**src/rtl/demux_pkg.sv**
```systemverilog
// demux_pkg: shared channel count, select width and default widths for the registered demultiplexer
package demux_pkg;
  localparam int NUM_CH = 4;
  localparam int SEL_W = 2;
  localparam int DEF_WIDTH = 4;
  localparam int DEF_CNT_W = 8;
endpackage

```
**src/rtl/demux_slot.sv**
```systemverilog
// demux_slot: one output channel holding slot with valid flag and wrapping delivery counter
module demux_slot #(
  parameter int WIDTH = 4,
  parameter int CNT_W = 8
) (
  input  logic             clk,
  input  logic             rst,
  input  logic             load,
  input  logic [WIDTH-1:0] load_data,
  input  logic             take,
  output logic [WIDTH-1:0] data,
  output logic             valid,
  output logic [CNT_W-1:0] count
);
  always_ff @(posedge clk) begin
    if (rst) begin
      data  <= '0;
      valid <= 1'b0;
      count <= '0;
    end else begin
      if (load) data <= load_data;
      valid <= load || (valid && !take);
      if (valid && take) count <= count + CNT_W'(1);
    end
  end
endmodule

```
**src/rtl/demux_1to4_reg.sv**
```systemverilog
// demux_1to4_reg: registered 1-to-4 demultiplexer with per-channel valid/ready slots and delivery counters
module demux_1to4_reg
  import demux_pkg::*;
#(
  parameter int WIDTH = DEF_WIDTH,
  parameter int CNT_W = DEF_CNT_W
) (
  input  logic                    clk,
  input  logic                    rst,
  input  logic [WIDTH-1:0]        in_data,
  input  logic [SEL_W-1:0]        in_sel,
  input  logic                    in_valid,
  output logic                    in_ready,
  output logic [NUM_CH*WIDTH-1:0] out_data,
  output logic [NUM_CH-1:0]       out_valid,
  input  logic [NUM_CH-1:0]       out_ready,
  output logic [NUM_CH*CNT_W-1:0] out_count
);
  logic [NUM_CH-1:0] load;
  assign in_ready = !rst && (!out_valid[in_sel] || out_ready[in_sel]);
  for (genvar i = 0; i < NUM_CH; i++) begin : g_ch
    assign load[i] = in_valid && in_ready && in_sel == SEL_W'(i);
    demux_slot #(.WIDTH(WIDTH), .CNT_W(CNT_W)) u_slot (
      .clk       (clk),
      .rst       (rst),
      .load      (load[i]),
      .load_data (in_data),
      .take      (out_ready[i]),
      .data      (out_data[i*WIDTH +: WIDTH]),
      .valid     (out_valid[i]),
      .count     (out_count[i*CNT_W +: CNT_W])
    );
  end
endmodule

```
**config.mk**
```make
export PLATFORM = ihp-sg13g2
export DESIGN_NAME = demux_1to4_reg
export DESIGN_NICKNAME = d
export VERILOG_FILES = /design/src/rtl/demux_pkg.sv /design/src/rtl/demux_slot.sv /design/src/rtl/demux_1to4_reg.sv
export SDC_FILE = /design/constraint.sdc
export NUM_CORES = 1
export LEC_CHECK = 0
export ABC_AREA = 0
export BUFFER_PORTS_ARGS = -buffer_cell sg13g2_buf_4
export CAP_MARGIN = 40
export CORE_MARGIN = 25
export CORE_UTILIZATION = 48
export DETAILED_ROUTE_END_ITERATION = 10
export PLACE_DENSITY_LB_ADDON = 0.12
export SETUP_SLACK_MARGIN = 0.1
export SLEW_MARGIN = 5
export SYNTH_ARGS = -nofsm -noshare
export SYNTH_HDL_FRONTEND = slang
export SYNTH_SLANG_ARGS = --single-unit
```
**constraint.sdc**
```tcl
create_clock -name clk -period 0.8 [get_ports clk]
set_clock_uncertainty 0.05 [all_clocks]
set_input_delay 0.08 -clock clk [delete_from_list [all_inputs] [get_ports clk]]
set_output_delay 0.08 -clock clk [all_outputs]
set_load 0.01 [all_outputs]
```
**ihp-sg13g2_excerpts/config.mk**
```make
# Some lines of ihp-sg13g2/config.mk
# The design's config.mk overrides what is set with ?=.
export DONT_USE_CELLS += \
sg13g2_lgcp_1 \
sg13g2_sighold \
sg13g2_slgcp_1 \
sg13g2_dfrbp_2
export IO_PLACER_V ?= Metal2
export IO_PLACER_H ?= Metal3
export MIN_ROUTING_LAYER    ?= Metal2
export MAX_ROUTING_LAYER    ?= Metal5
```
**ihp-sg13g2_excerpts/tech.lef**
```lef
# Some lines of ihp-sg13g2/lef/sg13g2_tech.lef
LAYER Metal2
  TYPE ROUTING ;
  DIRECTION VERTICAL ;
  PITCH 0.48 ;
  WIDTH 0.20 ;
END Metal2
LAYER Metal3
  TYPE ROUTING ;
  DIRECTION HORIZONTAL ;
  PITCH 0.42 ;
  WIDTH 0.20 ;
END Metal3
LAYER Metal4
  TYPE ROUTING ;
  DIRECTION VERTICAL ;
  PITCH 0.48 ;
  WIDTH 0.20 ;
END Metal4
LAYER Metal5
  TYPE ROUTING ;
  DIRECTION HORIZONTAL ;
  PITCH 0.42 ;
  WIDTH 0.20 ;
END Metal5
# Some lines of ihp-sg13g2/lef/sg13g2_stdcell.lef
SITE CoreSite
  CLASS CORE ;
  SIZE 0.48 BY 3.78 ;
END CoreSite
```
**ihp-sg13g2_excerpts/setRC.tcl**
```tcl
# Some lines of ihp-sg13g2/setRC.tcl
# kohm/um and pF/um, for estimates until the routed wires are extracted.
set_layer_rc -layer Metal2 -resistance 2.53519E-03 -capacitance 1.69121E-04
set_layer_rc -layer Metal3 -resistance 1.54329E-03 -capacitance 1.82832E-04
set_layer_rc -layer Metal4 -resistance 6.31424E-04 -capacitance 1.66454E-04
set_layer_rc -layer Metal5 -resistance 6.84051E-04 -capacitance 8.57431E-05
set_wire_rc -signal -resistance 2.07259E-03 -capacitance 1.73072E-04
set_wire_rc -clock -resistance 2.48603E-03 -capacitance 1.44812E-04
```
**ihp-sg13g2_excerpts/cells.lib**
```liberty
/* Parts of the Liberty data used for synthesis and timing (excerpt, values as in the source).
   Cells: for some kinds of gate, the type with the most total area after synthesis of the first
   run. Some cells of the worst setup path after synthesis of the first run are included. Some of
   that path's arcs have their delay table, in full. Of an arc's conditions, only those that set its
   delay on the path are kept. Further tables are examples, with their first few index points only.
   Everything else is left out. */
/* ihp-sg13g2/lib/sg13g2_stdcell_typ_1p20V_25C.lib */
library (sg13g2_stdcell_typ_1p20V_25C) {
  delay_model : table_lookup;
  capacitive_load_unit (1,pf);
  leakage_power_unit : "1pW";
  time_unit : "1ns";
  voltage_unit : "1V";
  nom_temperature : 25;
  nom_voltage : 1.2;
  operating_conditions (sg13g2_stdcell_typ_1p20V_25C) {
    process : 1;
    temperature : 25;
    voltage : 1.2;
  }
  lu_table_template (TIMING_DELAY_7x7ds1) {
    variable_1 : input_net_transition;
    variable_2 : total_output_net_capacitance;
  }
  power_lut_template (passive_POWER_7x1ds1) {
    variable_1 : input_transition_time;
  }
  cell (sg13g2_dfrbpq_1) {
    area : 48.9888;
    cell_leakage_power : 510.516;
    pin (Q) {
      direction : "output";
      function : "IQ";
      max_capacitance : 0.3;
      timing () {
        related_pin : "CLK";
        timing_sense : non_unate;
        timing_type : rising_edge;
        cell_fall (TIMING_DELAY_7x7ds1) {
          index_1 ("0.0186, 0.0966, 0.174, 0.3294, 0.6408, 1.263, 2.5074");
          index_2 ("0.001, 0.0234, 0.039, 0.0648, 0.108, 0.18, 0.3");
          values ( \
            "0.154285, 0.209118, 0.243731, 0.300859, 0.396453, 0.555453, 0.820278", \
            "0.191894, 0.246853, 0.281603, 0.338701, 0.434144, 0.593605, 0.857955", \
            "0.217177, 0.272107, 0.306819, 0.363899, 0.459339, 0.618299, 0.883161", \
            "0.253708, 0.308658, 0.343414, 0.400468, 0.495945, 0.654813, 0.919667", \
            "0.304544, 0.359502, 0.394272, 0.451322, 0.546755, 0.705678, 0.97054", \
            "0.373717, 0.428682, 0.463415, 0.520528, 0.615938, 0.774976, 1.03977", \
            "0.460282, 0.51517, 0.549932, 0.607023, 0.702482, 0.861511, 1.12629" \
          );
        }
      }
    }
    pin (CLK) {
      direction : "input";
      capacitance : 0.00276968;
      internal_power () {
        rise_power (passive_POWER_7x1ds1) {
          index_1 ("0.0186, 0.0966, 0.174");
          values ( \
            "0.0110468, 0.0106605, 0.0106869" \
          );
        }
      }
    }
    pin (D) {
      direction : "input";
      capacitance : 0.00141962;
    }
    pin (RESET_B) {
      direction : "input";
      capacitance : 0.00508666;
    }
    ff (IQ,IQN) {
      clear : "RESET_B'";
      clocked_on : "CLK";
      next_state : "D";
    }
  }
  cell (sg13g2_mux2_1) {
    area : 18.144;
    pin (X) {
      direction : "output";
      function : "(!S*A0)+(S*A1)";
      max_capacitance : 0.3;
      timing () {
        related_pin : "S";
        timing_sense : negative_unate;
        timing_type : combinational;
        when : "(A0 * !A1)";
        cell_rise (TIMING_DELAY_7x7ds1) {
          index_1 ("0.0186, 0.0966, 0.174, 0.3294, 0.6408, 1.263, 2.5074");
          index_2 ("0.001, 0.0234, 0.039, 0.0648, 0.108, 0.18, 0.3");
          values ( \
            "0.115562, 0.184804, 0.228487, 0.300162, 0.420002, 0.619189, 0.950864", \
            "0.148863, 0.218209, 0.261906, 0.333675, 0.453421, 0.652689, 0.984593", \
            "0.169573, 0.238893, 0.282511, 0.354227, 0.473924, 0.673092, 1.00505", \
            "0.198968, 0.268352, 0.312032, 0.383808, 0.503451, 0.702602, 1.03451", \
            "0.239616, 0.309238, 0.352924, 0.424786, 0.544443, 0.743686, 1.07545", \
            "0.291374, 0.361519, 0.405289, 0.477068, 0.596893, 0.796155, 1.12786", \
            "0.354329, 0.426147, 0.46997, 0.541779, 0.661602, 0.861093, 1.19323" \
          );
        }
      }
    }
    pin (A0) {
      direction : "input";
      capacitance : 0.00278055;
    }
    pin (A1) {
      direction : "input";
      capacitance : 0.00288461;
    }
    pin (S) {
      direction : "input";
      capacitance : 0.00505031;
    }
  }
  cell (sg13g2_nand4_1) {
    area : 10.8864;
    pin (Y) {
      direction : "output";
      function : "!(A*B*C*D)";
      max_capacitance : 0.3;
      timing () {
        related_pin : "C";
        timing_sense : negative_unate;
        timing_type : combinational;
        cell_fall (TIMING_DELAY_7x7ds1) {
          index_1 ("0.0186, 0.0966, 0.174, 0.3294, 0.6408, 1.263, 2.5074");
          index_2 ("0.001, 0.0234, 0.039, 0.0648, 0.108, 0.18, 0.3");
          values ( \
            "0.0791897, 0.257114, 0.379621, 0.581898, 0.920276, 1.48483, 2.42468", \
            "0.10484, 0.287102, 0.410026, 0.612881, 0.951772, 1.51633, 2.45636", \
            "0.122763, 0.31317, 0.436788, 0.639716, 0.978718, 1.5433, 2.48382", \
            "0.149237, 0.359991, 0.487556, 0.692292, 1.03187, 1.59691, 2.53813", \
            "0.184844, 0.43981, 0.57861, 0.793643, 1.13878, 1.70466, 2.64554", \
            "0.231357, 0.56474, 0.728882, 0.968928, 1.3381, 1.91894, 2.86522", \
            "0.305536, 0.750595, 0.96008, 1.24848, 1.67121, 2.30329, 3.28792" \
          );
        }
      }
    }
    pin (A) {
      direction : "input";
      capacitance : 0.00287103;
    }
    pin (B) {
      direction : "input";
      capacitance : 0.00301034;
    }
    pin (C) {
      direction : "input";
      capacitance : 0.00302907;
    }
    pin (D) {
      direction : "input";
      capacitance : 0.00299934;
    }
  }
  cell (sg13g2_nor2_1) {
    area : 7.2576;
    cell_leakage_power : 82.9235;
    pin (Y) {
      direction : "output";
      function : "!(A+B)";
      max_capacitance : 0.3;
    }
    pin (A) {
      direction : "input";
      capacitance : 0.00304068;
    }
    pin (B) {
      direction : "input";
      capacitance : 0.00291906;
    }
  }
  cell (sg13g2_xnor2_1) {
    area : 14.5152;
    cell_leakage_power : 194.767;
    pin (Y) {
      direction : "output";
      function : "!(A^B)";
      max_capacitance : 0.3;
    }
    pin (A) {
      direction : "input";
      capacitance : 0.00562179;
    }
    pin (B) {
      direction : "input";
      capacitance : 0.00508831;
    }
  }
}
```
# Cells and area after synthesis of the first run, for the excerpt's cell types
# synth_cells_by_type
lib_cell,n,total_area_um2
dfrbpq_1,52,2547.4
nor2_1,38,275.8
xnor2_1,16,232.2
mux2_1,6,108.9
nand4_1,5,54.4
other types (17),129,1246.5
total,246,4465.2

# Cell delays on the worst setup path before layout of the first run
# Ideal clock, no wire load.
# synth_launch
path_kind,register -> register
launch_clk_at_ns,0.0000
# synth_path_arcs
lib_cell,pins,edge_in_out,in_slew_ns,load_pF,arc_delay_ns,out_arrival_ns
dfrbpq_1,CLK->Q,rise->fall,0.0000,0.0163,0.1826,0.1826
nand2b_1,B->Y,fall->rise,0.0582,0.0090,0.0657,0.2484
nand4_1,C->Y,rise->fall,0.0577,0.0200,0.2449,0.4933
mux2_1,S->X,fall->rise,0.2502,0.0023,0.1880,0.6813
nor2b_1,B_N->Y,rise->rise,0.0310,0.0014,0.0796,0.7610
# synth_path_end
t_arrival_ns,0.7610
required_ns,0.6254
slack_ns,-0.1356

==> summary.md, run 1 <==
| Metric | Value |
|---|---|
| Post-Syn Area | between 4000 and 5000 um^2 |
| Final Routed Wirelength | 12200 um |
| Switching Fraction | 0.157 |
| Dpl hpwl | 7210 um |
| # Taps | 0 |
| P_int | 4220 uW |
| Post-route insts no fill | around 500 |
| Synthesized flop and latch total | 52 |
| Ys Warns | 1 |
| Final-report hold violation count | 0 |
| Drt wl/cell | 24.6 um |
| Hold Path Class | in2reg |
| Status | finished with violations |
| Fillcell total | roughly 280 |
| VDD IR-drop max | between 5 and 6 mV |
| Dpl cells | 412 |
| Flop pwr share | 0.713 |
| CP Class | reg2out |
| CTS Root Cell | buf_4 |
| Drt drc | 0 |
| Final Hold Slack | ~0.024 ns |
| Failing checks | negative setup slack |
| Number of buffers created by CTS | 9 |
| Total grt overflow | 0 |
| GPL Wtd Cong | between 0.4 and 0.5 |
| Psw | between 700 and 800 uW |
| Die height | about 150 um |
| Vias per std cell | 5.20 |
| Slowest stage delay, CP | ~0.19 ns |
| Clock share of power | 0.214 |
| Max_cap viols | 0 |
| CP endpoint kind | primary output |
| Avg Inst Size Synth | roughly 18 um^2 |
| PortBufs | 65 |
| Clk sinks | 52 |
| DIE WIDTH | 146 um |
| Post-route ant nets | 0 |
| Pins over their slew limit | 0 |
| Pwr Density | about 630 nW/um^2 |
| Largest net degree at the start of global routing | 9 |
| Actual slew at the worst max-slew pin | 0.236 ns |
| Primary FF master, synth | dfrbpq_1 |
| Cell count after synthesis | roughly 250 |
| Clock-pin slew on the worst setup and hold paths | 0.05 ns |
| Max-fanout violation count | 0 |
| Via count | ~2600 |
| GR Util All Layers | 0.0675 |
| Vias in the first global route | between 2000 and 2500 |
| Number of placement rows | 25 |
| Initial Util | 0.492 |
| Setup WS pre-CTS | -0.113 ns |
| Placed inst area | just over 6000 um^2 |
| First-pass GRT wire length | 16200 um |
| Initial DRC Count | 180 |
| Layout net count | a little over 500 |
| FMAX | just over 900 MHz |
| Skew-Pair Late Insertion Delay | 0.24 ns |
| CTS tree | done |
| Final Core Density | 0.873 |
| Synth cell types | 22 |
| Core area | 9070 um^2 |
| Initial antenna violation count | 0 |
| H-tree depth | 3 |
| Setup ws final | -0.283 ns |
| Crit start category | flop |
| Drt pass-1 iters | 4 |
| Sequential share of the synthesized area | 0.570 |
| Tcrit/Tclk final | 1.35 |
| Layout cell share with drive strength beyond 1 | 0.444 |
| Final setup fails | between 50 and 60 |
| Max clock buf depth | 2 |
| Crit-path cells | nand2b_1 -> buf_2 -> mux2_1 -> nand2_2 -> a21oi_2 -> buf_8 |
| Die area | between 20000 and 25000 um^2 |
| Relative slew slack | 0.906 |
| Combinational Power Share | 0.074 |
| Critical path arrival | 0.95 ns |
| Area grow syn2layout | 77.4% |
| Fin area | just under 8000 um^2 |
| Top Ports | 66 |
| RSZ-0062 raised after global routing | true |
| WP data required | approximately 0.67 ns |
| Lkg Pwr | ~0.16 uW |
| Critical Path Fanout Max | 2 |
| Fin crit period | approximately 1.1 ns |
| Worst path slowest cell | dfrbpq_2 |
| ANT cells | 0 |
==> worst paths after layout <==
kind / from / to / slack, ns / cells after the start
worst max-delay path: g_ch[1].u_slot.valid / in_ready / -0.28 / 6
worst min-delay path: in_sel[1] / g_ch[3].u_slot.valid / 0.02 / 3
worst max register to register: g_ch[1].u_slot.valid / g_ch[1].u_slot.data[2] / -0.27 / 8
worst min register to register: g_ch[3].u_slot.data[3] / g_ch[3].u_slot.data[3] / 0.26 / 2
==> cells in the mapped netlist (6+ instances only) <==
cell type / number / area (um^2)
a21oi_1: 17 / 154
xnor2_1: 16 / 232
nor3_1: 8 / 72.6
nand3_1: 14 / 127
nor2b_1: 7 / 63.5
dfrbpq_1: 52 / 2550
nor2_1: 38 / 276
xor2_1: 16 / 232
mux2_1: 6 / 109
buf_1: 10 / 72.6
nand2b_1: 15 / 136
nand2_1: 25 / 181
==> cell usage in the layout, fill, tap and decap left out, drive strengths merged <==
master       count
buf            203
nand2           25
and4             5
nor4             2
nand4            5
nand3           14
xor2            16
nor2b            8
dlygate4sd3      4
tiehi           52
nor3             8
mux2             6
nand2b          15
or2              1
xnor2           16
nor2            38
inv              9
a21oi           17
dfrbpq          52
==> area by class of cell <==
| cell class | instances | area (um^2) | share of cell area |
|---|---|---|---|
| Clock buffer | 12 | 152 | 0.0192 |
| Clock inverter | 4 | 21.8 | 0.00275 |
| Inverter | 5 | 29.0 | 0.00367 |
| Multi-Input combinational cell | 176 | 1980 | 0.250 |
| Sequential cell | 52 | 2620 | 0.331 |
| Tie cell | 52 | 377 | 0.0477 |
| Timing Repair Buffer | 195 | 2740 | 0.345 |
==> registers in the layout, summed over array words and instances (netlist names) <==
name and count:
g_ch.u_slot.valid 4, g_ch.u_slot.count 32, g_ch.u_slot.data 16
==> power groups by stage <==
stage	logic [uW]	registers [uW]	clock network [uW]
6_report	369	3570	1070
5_1_grt	401	3560	1200
4_1_cts	296	3560	1080
3_5_place_dp	250	3610	0
3_3_place_gp	245	3610	0
2_1_floorplan	123	3610	0
==> per-stage QoR <==
step / power (uW) / TNS (ns)
5_1_grt: 5160 / -10.95
4_1_cts: 4930 / -4.98
2_1_floorplan: 3730 / -0.785
3_3_place_gp: 3850 / -1.77
3_5_place_dp: 3860 / -2.62
6_report: 5000 / -8.07
==> worst max-delay path, delay by kind of cell (launching register included) <==
kind / cells / cell delay (ns)
buffers and inverters: 2 / 0.19
DFF: 1 / 0.19
AOI/OAI and AO/OA: 1 / 0.07
muxes: 1 / 0.13
and+or+nand+nor: 2 / 0.13
==> layer usage <==
| metal | global-route usage | wire length [um] | share of wire |
|---|---|---|---|
| Metal2 | 0.189 | 7170 | 0.59 |
| Metal3 | 0.0925 | 4410 | 0.36 |
| Metal4 | 0.000427 | 612 | 0.050 |
| Metal5 | 0 | 0 | 0 |
==> what timing repair did <==
action	4_1_cts	5_1_grt
endpoints found under the setup margin	78	102
hold endpoints to repair	12	0
gates resized for setup	90	90
hold buffers	4	0
setup buffers	39	25
pin swaps	21	24
==> kinds of logic after synthesis <==
family	after synthesis	share of synthesized area
AOI/OAI and AO/OA	17	0.0345
DFF	52	0.570
and+or+nand+nor	121	0.235
xor gates and xnor gates	32	0.104
other	1	0.00163
buffers and inverters	17	0.0301
muxes	6	0.0244
No activity file was read; power rests on OpenSTA's default activity.
==> inputs of run 2 (changes only) <==
--- a/config.mk
+++ b/config.mk
@@ -12,7 +12,7 @@
 export CORE_UTILIZATION = 48
 export DETAILED_ROUTE_END_ITERATION = 10
 export PLACE_DENSITY_LB_ADDON = 0.12
-export SETUP_SLACK_MARGIN = 0.1
+export SETUP_SLACK_MARGIN = 0.3
 export SLEW_MARGIN = 5
 export SYNTH_ARGS = -nofsm -noshare
 export SYNTH_HDL_FRONTEND = slang
==> run 2 against run 1 <==
  * Count of clock-buffer cells in the layout unchanged
  * Routed wire length increased by 3.7%
  * The run ends with negative hold slack, negative setup slack unresolved
  * Via count decreased by 0.54%
  * Die area unchanged
  * Critical path type is now reg2reg
  * Final area increased by 1.8%
  * Flip-flop and latch count unchanged
  * Cell count decreased by 0.20%
==> summary.md, run 2 (same netlist as run 1, synthesis figures left out) <==
| Metric | Value |
|---|---|
| Fillcell total | 261 (-7.1%) |
| Final Routed Wirelength | 12600 um (+3.7%) |
| Combinational Power Share | 0.075 (about the same) |
| R2R Setup Slk | -0.30 ns (-0.03 ns) |
| Top flop regs | g_ch.u_slot.count: 32 flops, g_ch.u_slot.data: 16 flops, g_ch.u_slot.valid: 4 flops |
| Die area | 21400 um^2 (unchanged) |
| Final Hold Slack | -0.0306 ns (-0.0545 ns) |
| Max-fanout violation count | 0 (unchanged) |
| R2r startpoint | g_ch[1].u_slot.valid |
| FMAX | 909 MHz (-1.5%) |
| Relative slew slack | 0.915 (+0.00873) |
| RSZ-0062 raised after global routing | true |
| Failing checks | negative hold slack, negative setup slack |
| P_int | 4220 uW (+0.13%) |
| Drt wl/cell | 25.5 um (+3.9%) |
| Post-route insts no fill | 495 (-0.20%) |
| Dpl hpwl | 7260 um (+0.78%) |
| Layout net count | 503 (-0.20%) |
| Total grt overflow | 0 (unchanged) |
| Multi-input gate area | 1970 um^2 (-0.46%) |
| Setup ws final | -0.300 ns (-0.0166 ns) |
| Max FFs per register | 32 (unchanged) |
| Core area | 9070 um^2 (unchanged) |
| Hold Crit Start | in_data[3] |
| CTS Root Cell | buf_4 |
| WP data required | 0.86 ns (+0.19 ns) |
| Storage element area | 2630 um^2 (+0.41%) |
| Clock-pin slew on the worst setup and hold paths | 0.06 ns (about the same) |
| Initial Util | 0.492 (unchanged) |
| Area grow syn2layout | 80.5% |
| Placed inst area | 6170 um^2 (-0.12%) |
| Drt drc | 0 (unchanged) |
| Final setup fails | 51 (unchanged) |
| # Taps | 0 (unchanged) |
| Initial antenna violation count | 0 (unchanged) |
| GPL Wtd Cong | 0.505 (+1.6%) |
| Post-route ant nets | 0 (unchanged) |
| Most flop-heavy register | g_ch.u_slot.count |
| DIE WIDTH | 146 um (unchanged) |
| Layout cell share with drive strength beyond 1 | 0.440 (-0.00314) |
| First-pass GRT wire length | 16700 um (+3.1%) |
| Top Ports | 66 (unchanged) |
| CP endpoint kind | flop |
| Largest net degree at the start of global routing | 9 (unchanged) |
| Tcrit/Tclk final | 1.37 (+0.0208) |
| WL Metal4 | 521 um (-15%) |
| RR Endpoint | g_ch[1].u_slot.valid |
| Most common cell after layout, fill and taps aside | buf_1 |
| CTS tree | done |
| GR Util All Layers | 0.0704 (+0.00293) |
| Die height | 146 um (unchanged) |
| Crit start category | flop |
| Critical path arrival | 1.16 ns (+0.21 ns) |
| Lkg Pwr | 0.164 uW (+0.55%) |
| H-tree depth | 3 (unchanged) |
| Actual slew at the worst max-slew pin | 0.214 ns (-0.0219 ns) |
| WL Metal2 | 7460 um (+4.0%) |
| ANT cells | 0 (unchanged) |
| Initial DRC Count | 117 (-35%) |
| Psw | 828 uW (+5.5%) |
| Skew-Pair Late Insertion Delay | 0.24 ns (about the same) |
| Dpl cells | 410 (-0.49%) |
| Critical Path Fanout Max | 2 (unchanged) |
| Hold Path End | g_ch[0].u_slot.data[3] |
| Hold Path Class | in2reg |
| Drt pass-1 iters | 4 (unchanged) |
| R2R cell count | 10 (+2) |
| Flop pwr share | 0.706 (-0.007) |
| PortBufs | 65 (unchanged) |
| Fin area | 8060 um^2 (+1.8%) |
| Clock share of power | 0.220 (+0.006) |
| Max clock buf depth | 2 (unchanged) |
| Hold Path Stages | 3 (unchanged) |
| Final-report hold violation count | 11 (+11) |
| Number of placement rows | 25 (unchanged) |
| Most frequent cells in the layout | 81 x buf_1, 78 x buf_8, 52 x tiehi |
| CP Class | reg2reg |
| VDD IR-drop max | 6.40 mV (+21%) |
| Vias per std cell | 5.18 (-0.34%) |
| Switching Fraction | 0.164 (+0.00707) |
| Pins over their slew limit | 0 (unchanged) |
| Vias in the first global route | 2453 (-0.041%) |
| DR WL Metal3 | 4660 um (+5.8%) |
| Setup TNS | -7.44 ns (+0.630 ns) |
| Fin crit period | 1.10 ns (+0.0166 ns) |
| Via count | 2565 (-0.54%) |
| Status | finished with violations |
| Pwr Density | 627 nW/um^2 (-0.78%) |
| Max_cap viols | 0 (unchanged) |
| Clk sinks | 52 (unchanged) |
| Number of buffers created by CTS | 9 (unchanged) |
[run 2: cell count changes in the layout (fill, tap and decap cells not counted), sizes merged]
cell and change:
buf +3, dlygate4sd3 -4
[run 2: final cells by class]
class | count | area share
Multi-Input combinational cell | 176 | 0.245
Tie cell | 52 | 0.0468
Timing Repair Buffer | 194 | 0.357
Inverter | 5 | 0.00360
Sequential cell | 52 | 0.327
Clock buffer | 12 | 0.0189
Clock inverter | 4 | 0.00270
[run 2: critical path, stage by stage (launching register included)]
cell and delay (ns):
dfrbpq_2 0.19, nand2b_1 0.09, buf_1 0.10, buf_1 0.07, buf_1 0.06, buf_1 0.06, buf_1 0.07, buf_1 0.07
buf_1 0.07, buf_1 0.08, a21oi_1 0.07
[run 2: power by group through the flow]
stage / combinational [uW] / clock, uW / sequential, uW
5_1_grt: 407 / 1220 / 3560
4_1_cts: 320 / 1090 / 3560
3_5_place_dp: 252 / 0 / 3610
2_1_floorplan: 123 / 0 / 3610
3_3_place_gp: 249 / 0 / 3610
6_report: 377 / 1110 / 3570
[run 2: layer usage]
metal	up-vias	share of wire	track usage
Metal1	1293	-	-
Metal2	1197	0.59	0.199
Metal3	75	0.37	0.0949
Metal4	0	0.041	0
Metal5	-	0	0
[run 2: worst max-delay path by stage]
| stage | start | end | slack, ns | cells past startpoint |
|---|---|---|---|---|
| 5_1_grt | g_ch[0].u_slot.valid | in_ready | -0.36 | 5 |
| 3_3_place_gp | in_valid | g_ch[1].u_slot.data[0] | -0.1 | 6 |
| 2_1_floorplan | g_ch[1].u_slot.valid | g_ch[1].u_slot.data[0] | -0.10 | 4 |
| 6_report | g_ch[1].u_slot.valid | g_ch[1].u_slot.valid | -0.30 | 10 |
| 3_5_place_dp | in_valid | g_ch[1].u_slot.data[0] | -0.10 | 6 |
| 4_1_cts | g_ch[0].u_slot.valid | in_ready | -0.26 | 5 |
[run 2: what timing repair did]
action,4_1_cts,5_1_grt
setup buffers,60,9
pin swaps,25,22
setup endpoints to repair,105,105
endpoints found under the hold margin,12,12
cloned,0,0
gates resized for setup,145,50
[run 2: stage by stage]
step	power [uW]	utilization	worst slack [ns]	hold slack [ns]
finish	5050	0.888	-0.300	-0.0306
global route	5190	0.888	-0.356	-0.0435
CTS	4970	0.842	-0.259	-0.0355
detailed placement	3860	0.680	-0.102	0.223
global placement	3860	0.680	-0.0988	0.221
floorplan	3740	-	-0.101	0.135
==> inputs of run 3 (changes only) <==
--- a/config.mk
+++ b/config.mk
@@ -6,13 +6,13 @@
 export NUM_CORES = 1
 export LEC_CHECK = 0
 export ABC_AREA = 0
-export BUFFER_PORTS_ARGS = -buffer_cell sg13g2_buf_4
 export CAP_MARGIN = 40
 export CORE_MARGIN = 25
-export CORE_UTILIZATION = 48
+export CORE_UTILIZATION = 50
 export DETAILED_ROUTE_END_ITERATION = 10
+export DONT_BUFFER_PORTS = 1
+export GPL_ROUTABILITY_DRIVEN = 0
 export PLACE_DENSITY_LB_ADDON = 0.12
-export SETUP_SLACK_MARGIN = 0.3
 export SLEW_MARGIN = 5
 export SYNTH_ARGS = -nofsm -noshare
 export SYNTH_HDL_FRONTEND = slang
==> run 3 against run 2 <==
  * The run still ends with negative hold slack, negative setup slack unresolved
  * Register-to-register slack improved by 0.15 ns
  * Critical path type is now reg2out
  * Total power is 6.0% lower
  * Via count is 28% lower
  * Die area is 2.6% lower
  * Final area down 27%
==> summary.md, run 3 (same netlist as run 1, synthesis figures left out) <==
| Metric | Value |
|---|---|
| Most flop-heavy register | g_ch.u_slot.count |
| Vias in the first global route | 1970 (-20%) |
| Setup ws final | -0.181 ns (+0.118 ns) |
| Hold Crit Start | rst |
| Post-route ant nets | 0 (unchanged) |
| Status | finished with violations |
| CTS tree | done |
| Crit start category | flop |
| Pwr Density | 806 nW/um^2 (+29%) |
| Pins over their slew limit | 0 (unchanged) |
| # Taps | 0 (unchanged) |
| Initial Util | 0.526 (+0.0337) |
| Critical Path Start | g_ch[2].u_slot.valid |
| Critical path arrival | 0.85 ns (-0.31 ns) |
| Layout cell share with drive strength beyond 1 | 0.263 (-0.178) |
| Hold Path Class | in2reg |
| Via count | 1848 (-28%) |
| Clock-pin slew on the worst setup and hold paths | 0.05 ns (about the same) |
| Largest net degree at the start of global routing | 56 (+47) |
| Fin crit period | 0.981 ns (-0.118 ns) |
| Max_cap viols | 0 (unchanged) |
| Top Ports | 66 (unchanged) |
| Setup WS pre-CTS | -0.0871 ns (+0.0145 ns) |
| Most frequent cells in the layout | 52 x tiehi, 40 x dfrbpq_1, 39 x buf_1 |
| Max FFs per register | 32 (unchanged) |
| Final-report hold violation count | 52 (+41) |
| Initial antenna violation count | 0 (unchanged) |
| WL Metal4 | 53 um (-90%) |
| Drt drc | 0 (unchanged) |
| Drt pass-1 iters | 4 (unchanged) |
| Final Hold Slack | -0.144 ns (-0.114 ns) |
| Critical Path Fanout Max | 2 (unchanged) |
| RR Endpoint | g_ch[2].u_slot.count[3] |
| Number of placement rows | 24 (-4.0%) |
| Max layer used | Metal4 |
| Drt wl/cell | 23.3 um (-8.8%) |
| Worst setup path end | in_ready |
| Skew-Pair Late Insertion Delay | 0.22 ns (-0.02 ns) |
| Die height | 145 um (-1.3%) |
| VDD IR-drop max | 8.11 mV (+27%) |
| Layout net count | 378 (-25%) |
| DR WL Metal3 | 3510 um (-25%) |
| Relative slew slack | 0.921 (+0.00614) |
| WP data required | 0.67 ns (-0.19 ns) |
| Final setup fails | 46 (-9.8%) |
| H-tree depth | 3 (unchanged) |
| PortBufs | 0 (-100%) |
| DIE WIDTH | 145 um (-1.3%) |
| WL Metal2 | 5030 um (-33%) |
| First-pass GRT wire length | 13200 um (-21%) |
| Max clock buf depth | 2 (unchanged) |
| Final Routed Wirelength | 8590 um (-32%) |
| Die area | 20900 um^2 (-2.6%) |
| Most common cell after layout, fill and taps aside | tiehi |
| ANT cells | 0 (unchanged) |
| Initial DRC Count | 95 (-19%) |
| FMAX | 1020 MHz (+12%) |
| Total grt overflow | 0 (unchanged) |
| Clk sinks | 52 (unchanged) |
| R2r startpoint | g_ch[2].u_slot.valid |
| R2R Setup Slk | -0.15 ns (+0.15 ns) |
| CP endpoint kind | primary output |
| Max-fanout violation count | 0 (unchanged) |
| Vias per std cell | 5.01 (-3.4%) |
| R2R cell count | 7 (-3) |
| Area grow syn2layout | 32.0% |
| CP Class | reg2out |
| Tcrit/Tclk final | 1.23 (-0.148) |
| Lkg Pwr | 0.192 uW (+17%) |
| Setup TNS | -3.91 ns (+3.53 ns) |
| Final Core Density | 0.694 (-0.194) |
| Core area | 8490 um^2 (-6.4%) |
| Top flop regs | g_ch.u_slot.count: 32 flops, g_ch.u_slot.data: 16 flops, g_ch.u_slot.valid: 4 flops |
| RSZ-0062 raised after global routing | true |
| Failing checks | negative hold slack, negative setup slack |
| Actual slew at the worst max-slew pin | 0.199 ns (-0.0154 ns) |
| GR Util All Layers | 0.0560 (-0.0144) |
| Number of buffers created by CTS | 9 (unchanged) |
| CTS Root Cell | buf_4 |
| Dpl hpwl | 6280 um (-14%) |
| Fillcell total | 417 (+60%) |
[run 3: worst min-delay path by stage]
stage                     cells after the start  slack [ns]                     end
after floorplan                               2        0.14  g_ch[0].u_slot.data[0]
after global placement                        1        0.11  g_ch[0].u_slot.data[0]
after detailed placement                      1        0.10  g_ch[0].u_slot.data[1]
after CTS                                     1       -0.14  g_ch[0].u_slot.data[1]
after global routing                          1       -0.16  g_ch[0].u_slot.data[0]
final                                         1       -0.14  g_ch[0].u_slot.data[1]
[run 3: repair_timing]
item	CTS	global route
hold endpoints to repair	52	52
resized for setup	40	35
pin swaps	19	24
setup buffers	20	8
endpoints found under the setup margin	40	50
[run 3: report_power, final]
group | internal (uW) | switching, uW | total, uW
sequential | 3540 | 16.9 | 3560
combinational | 99.0 | 84.1 | 183
clock | 458 | 549 | 1010
total | 4100 | 650 | 4750
[run 3: worst max-delay path, stage by stage (launching register included)]
cell	delay, ns
dfrbpq_2	0.20
nor2b_2	0.09
mux2_1	0.12
or2_1	0.12
a21oi_2	0.11
[run 3: metal layers]
layer,vias to the layer above,track usage
Metal5,-,0
Metal3,16,0.0827
Metal4,0,0.00107
Metal1,1037,-
Metal2,795,0.148
[run 3: per-stage QoR]
| stage | cells | total power, uW | hold WS (ns) | area, um^2 |
|---|---|---|---|---|
| after floorplan | 297 | 3730 | 0.135 | 4880 |
| after global placement | 330 | 3730 | 0.106 | 5130 |
| after detailed placement | 330 | 3730 | 0.104 | 5130 |
| after CTS | 365 | 4750 | -0.139 | 5670 |
| after global routing | 369 | 4900 | -0.157 | 5890 |
| final | 369 | 4750 | -0.144 | 5890 |
[run 3: cell type report]
type / count / area, um^2 / area share
clock inverter: 4 / 21.8 / 0.00369
multi-input combinational: 176 / 1960 / 0.333
inverter: 5 / 29.0 / 0.00492
clock buffer: 11 / 145 / 0.0246
tie: 52 / 377 / 0.0640
sequential: 52 / 2570 / 0.436
timing repair buffer: 69 / 789 / 0.134
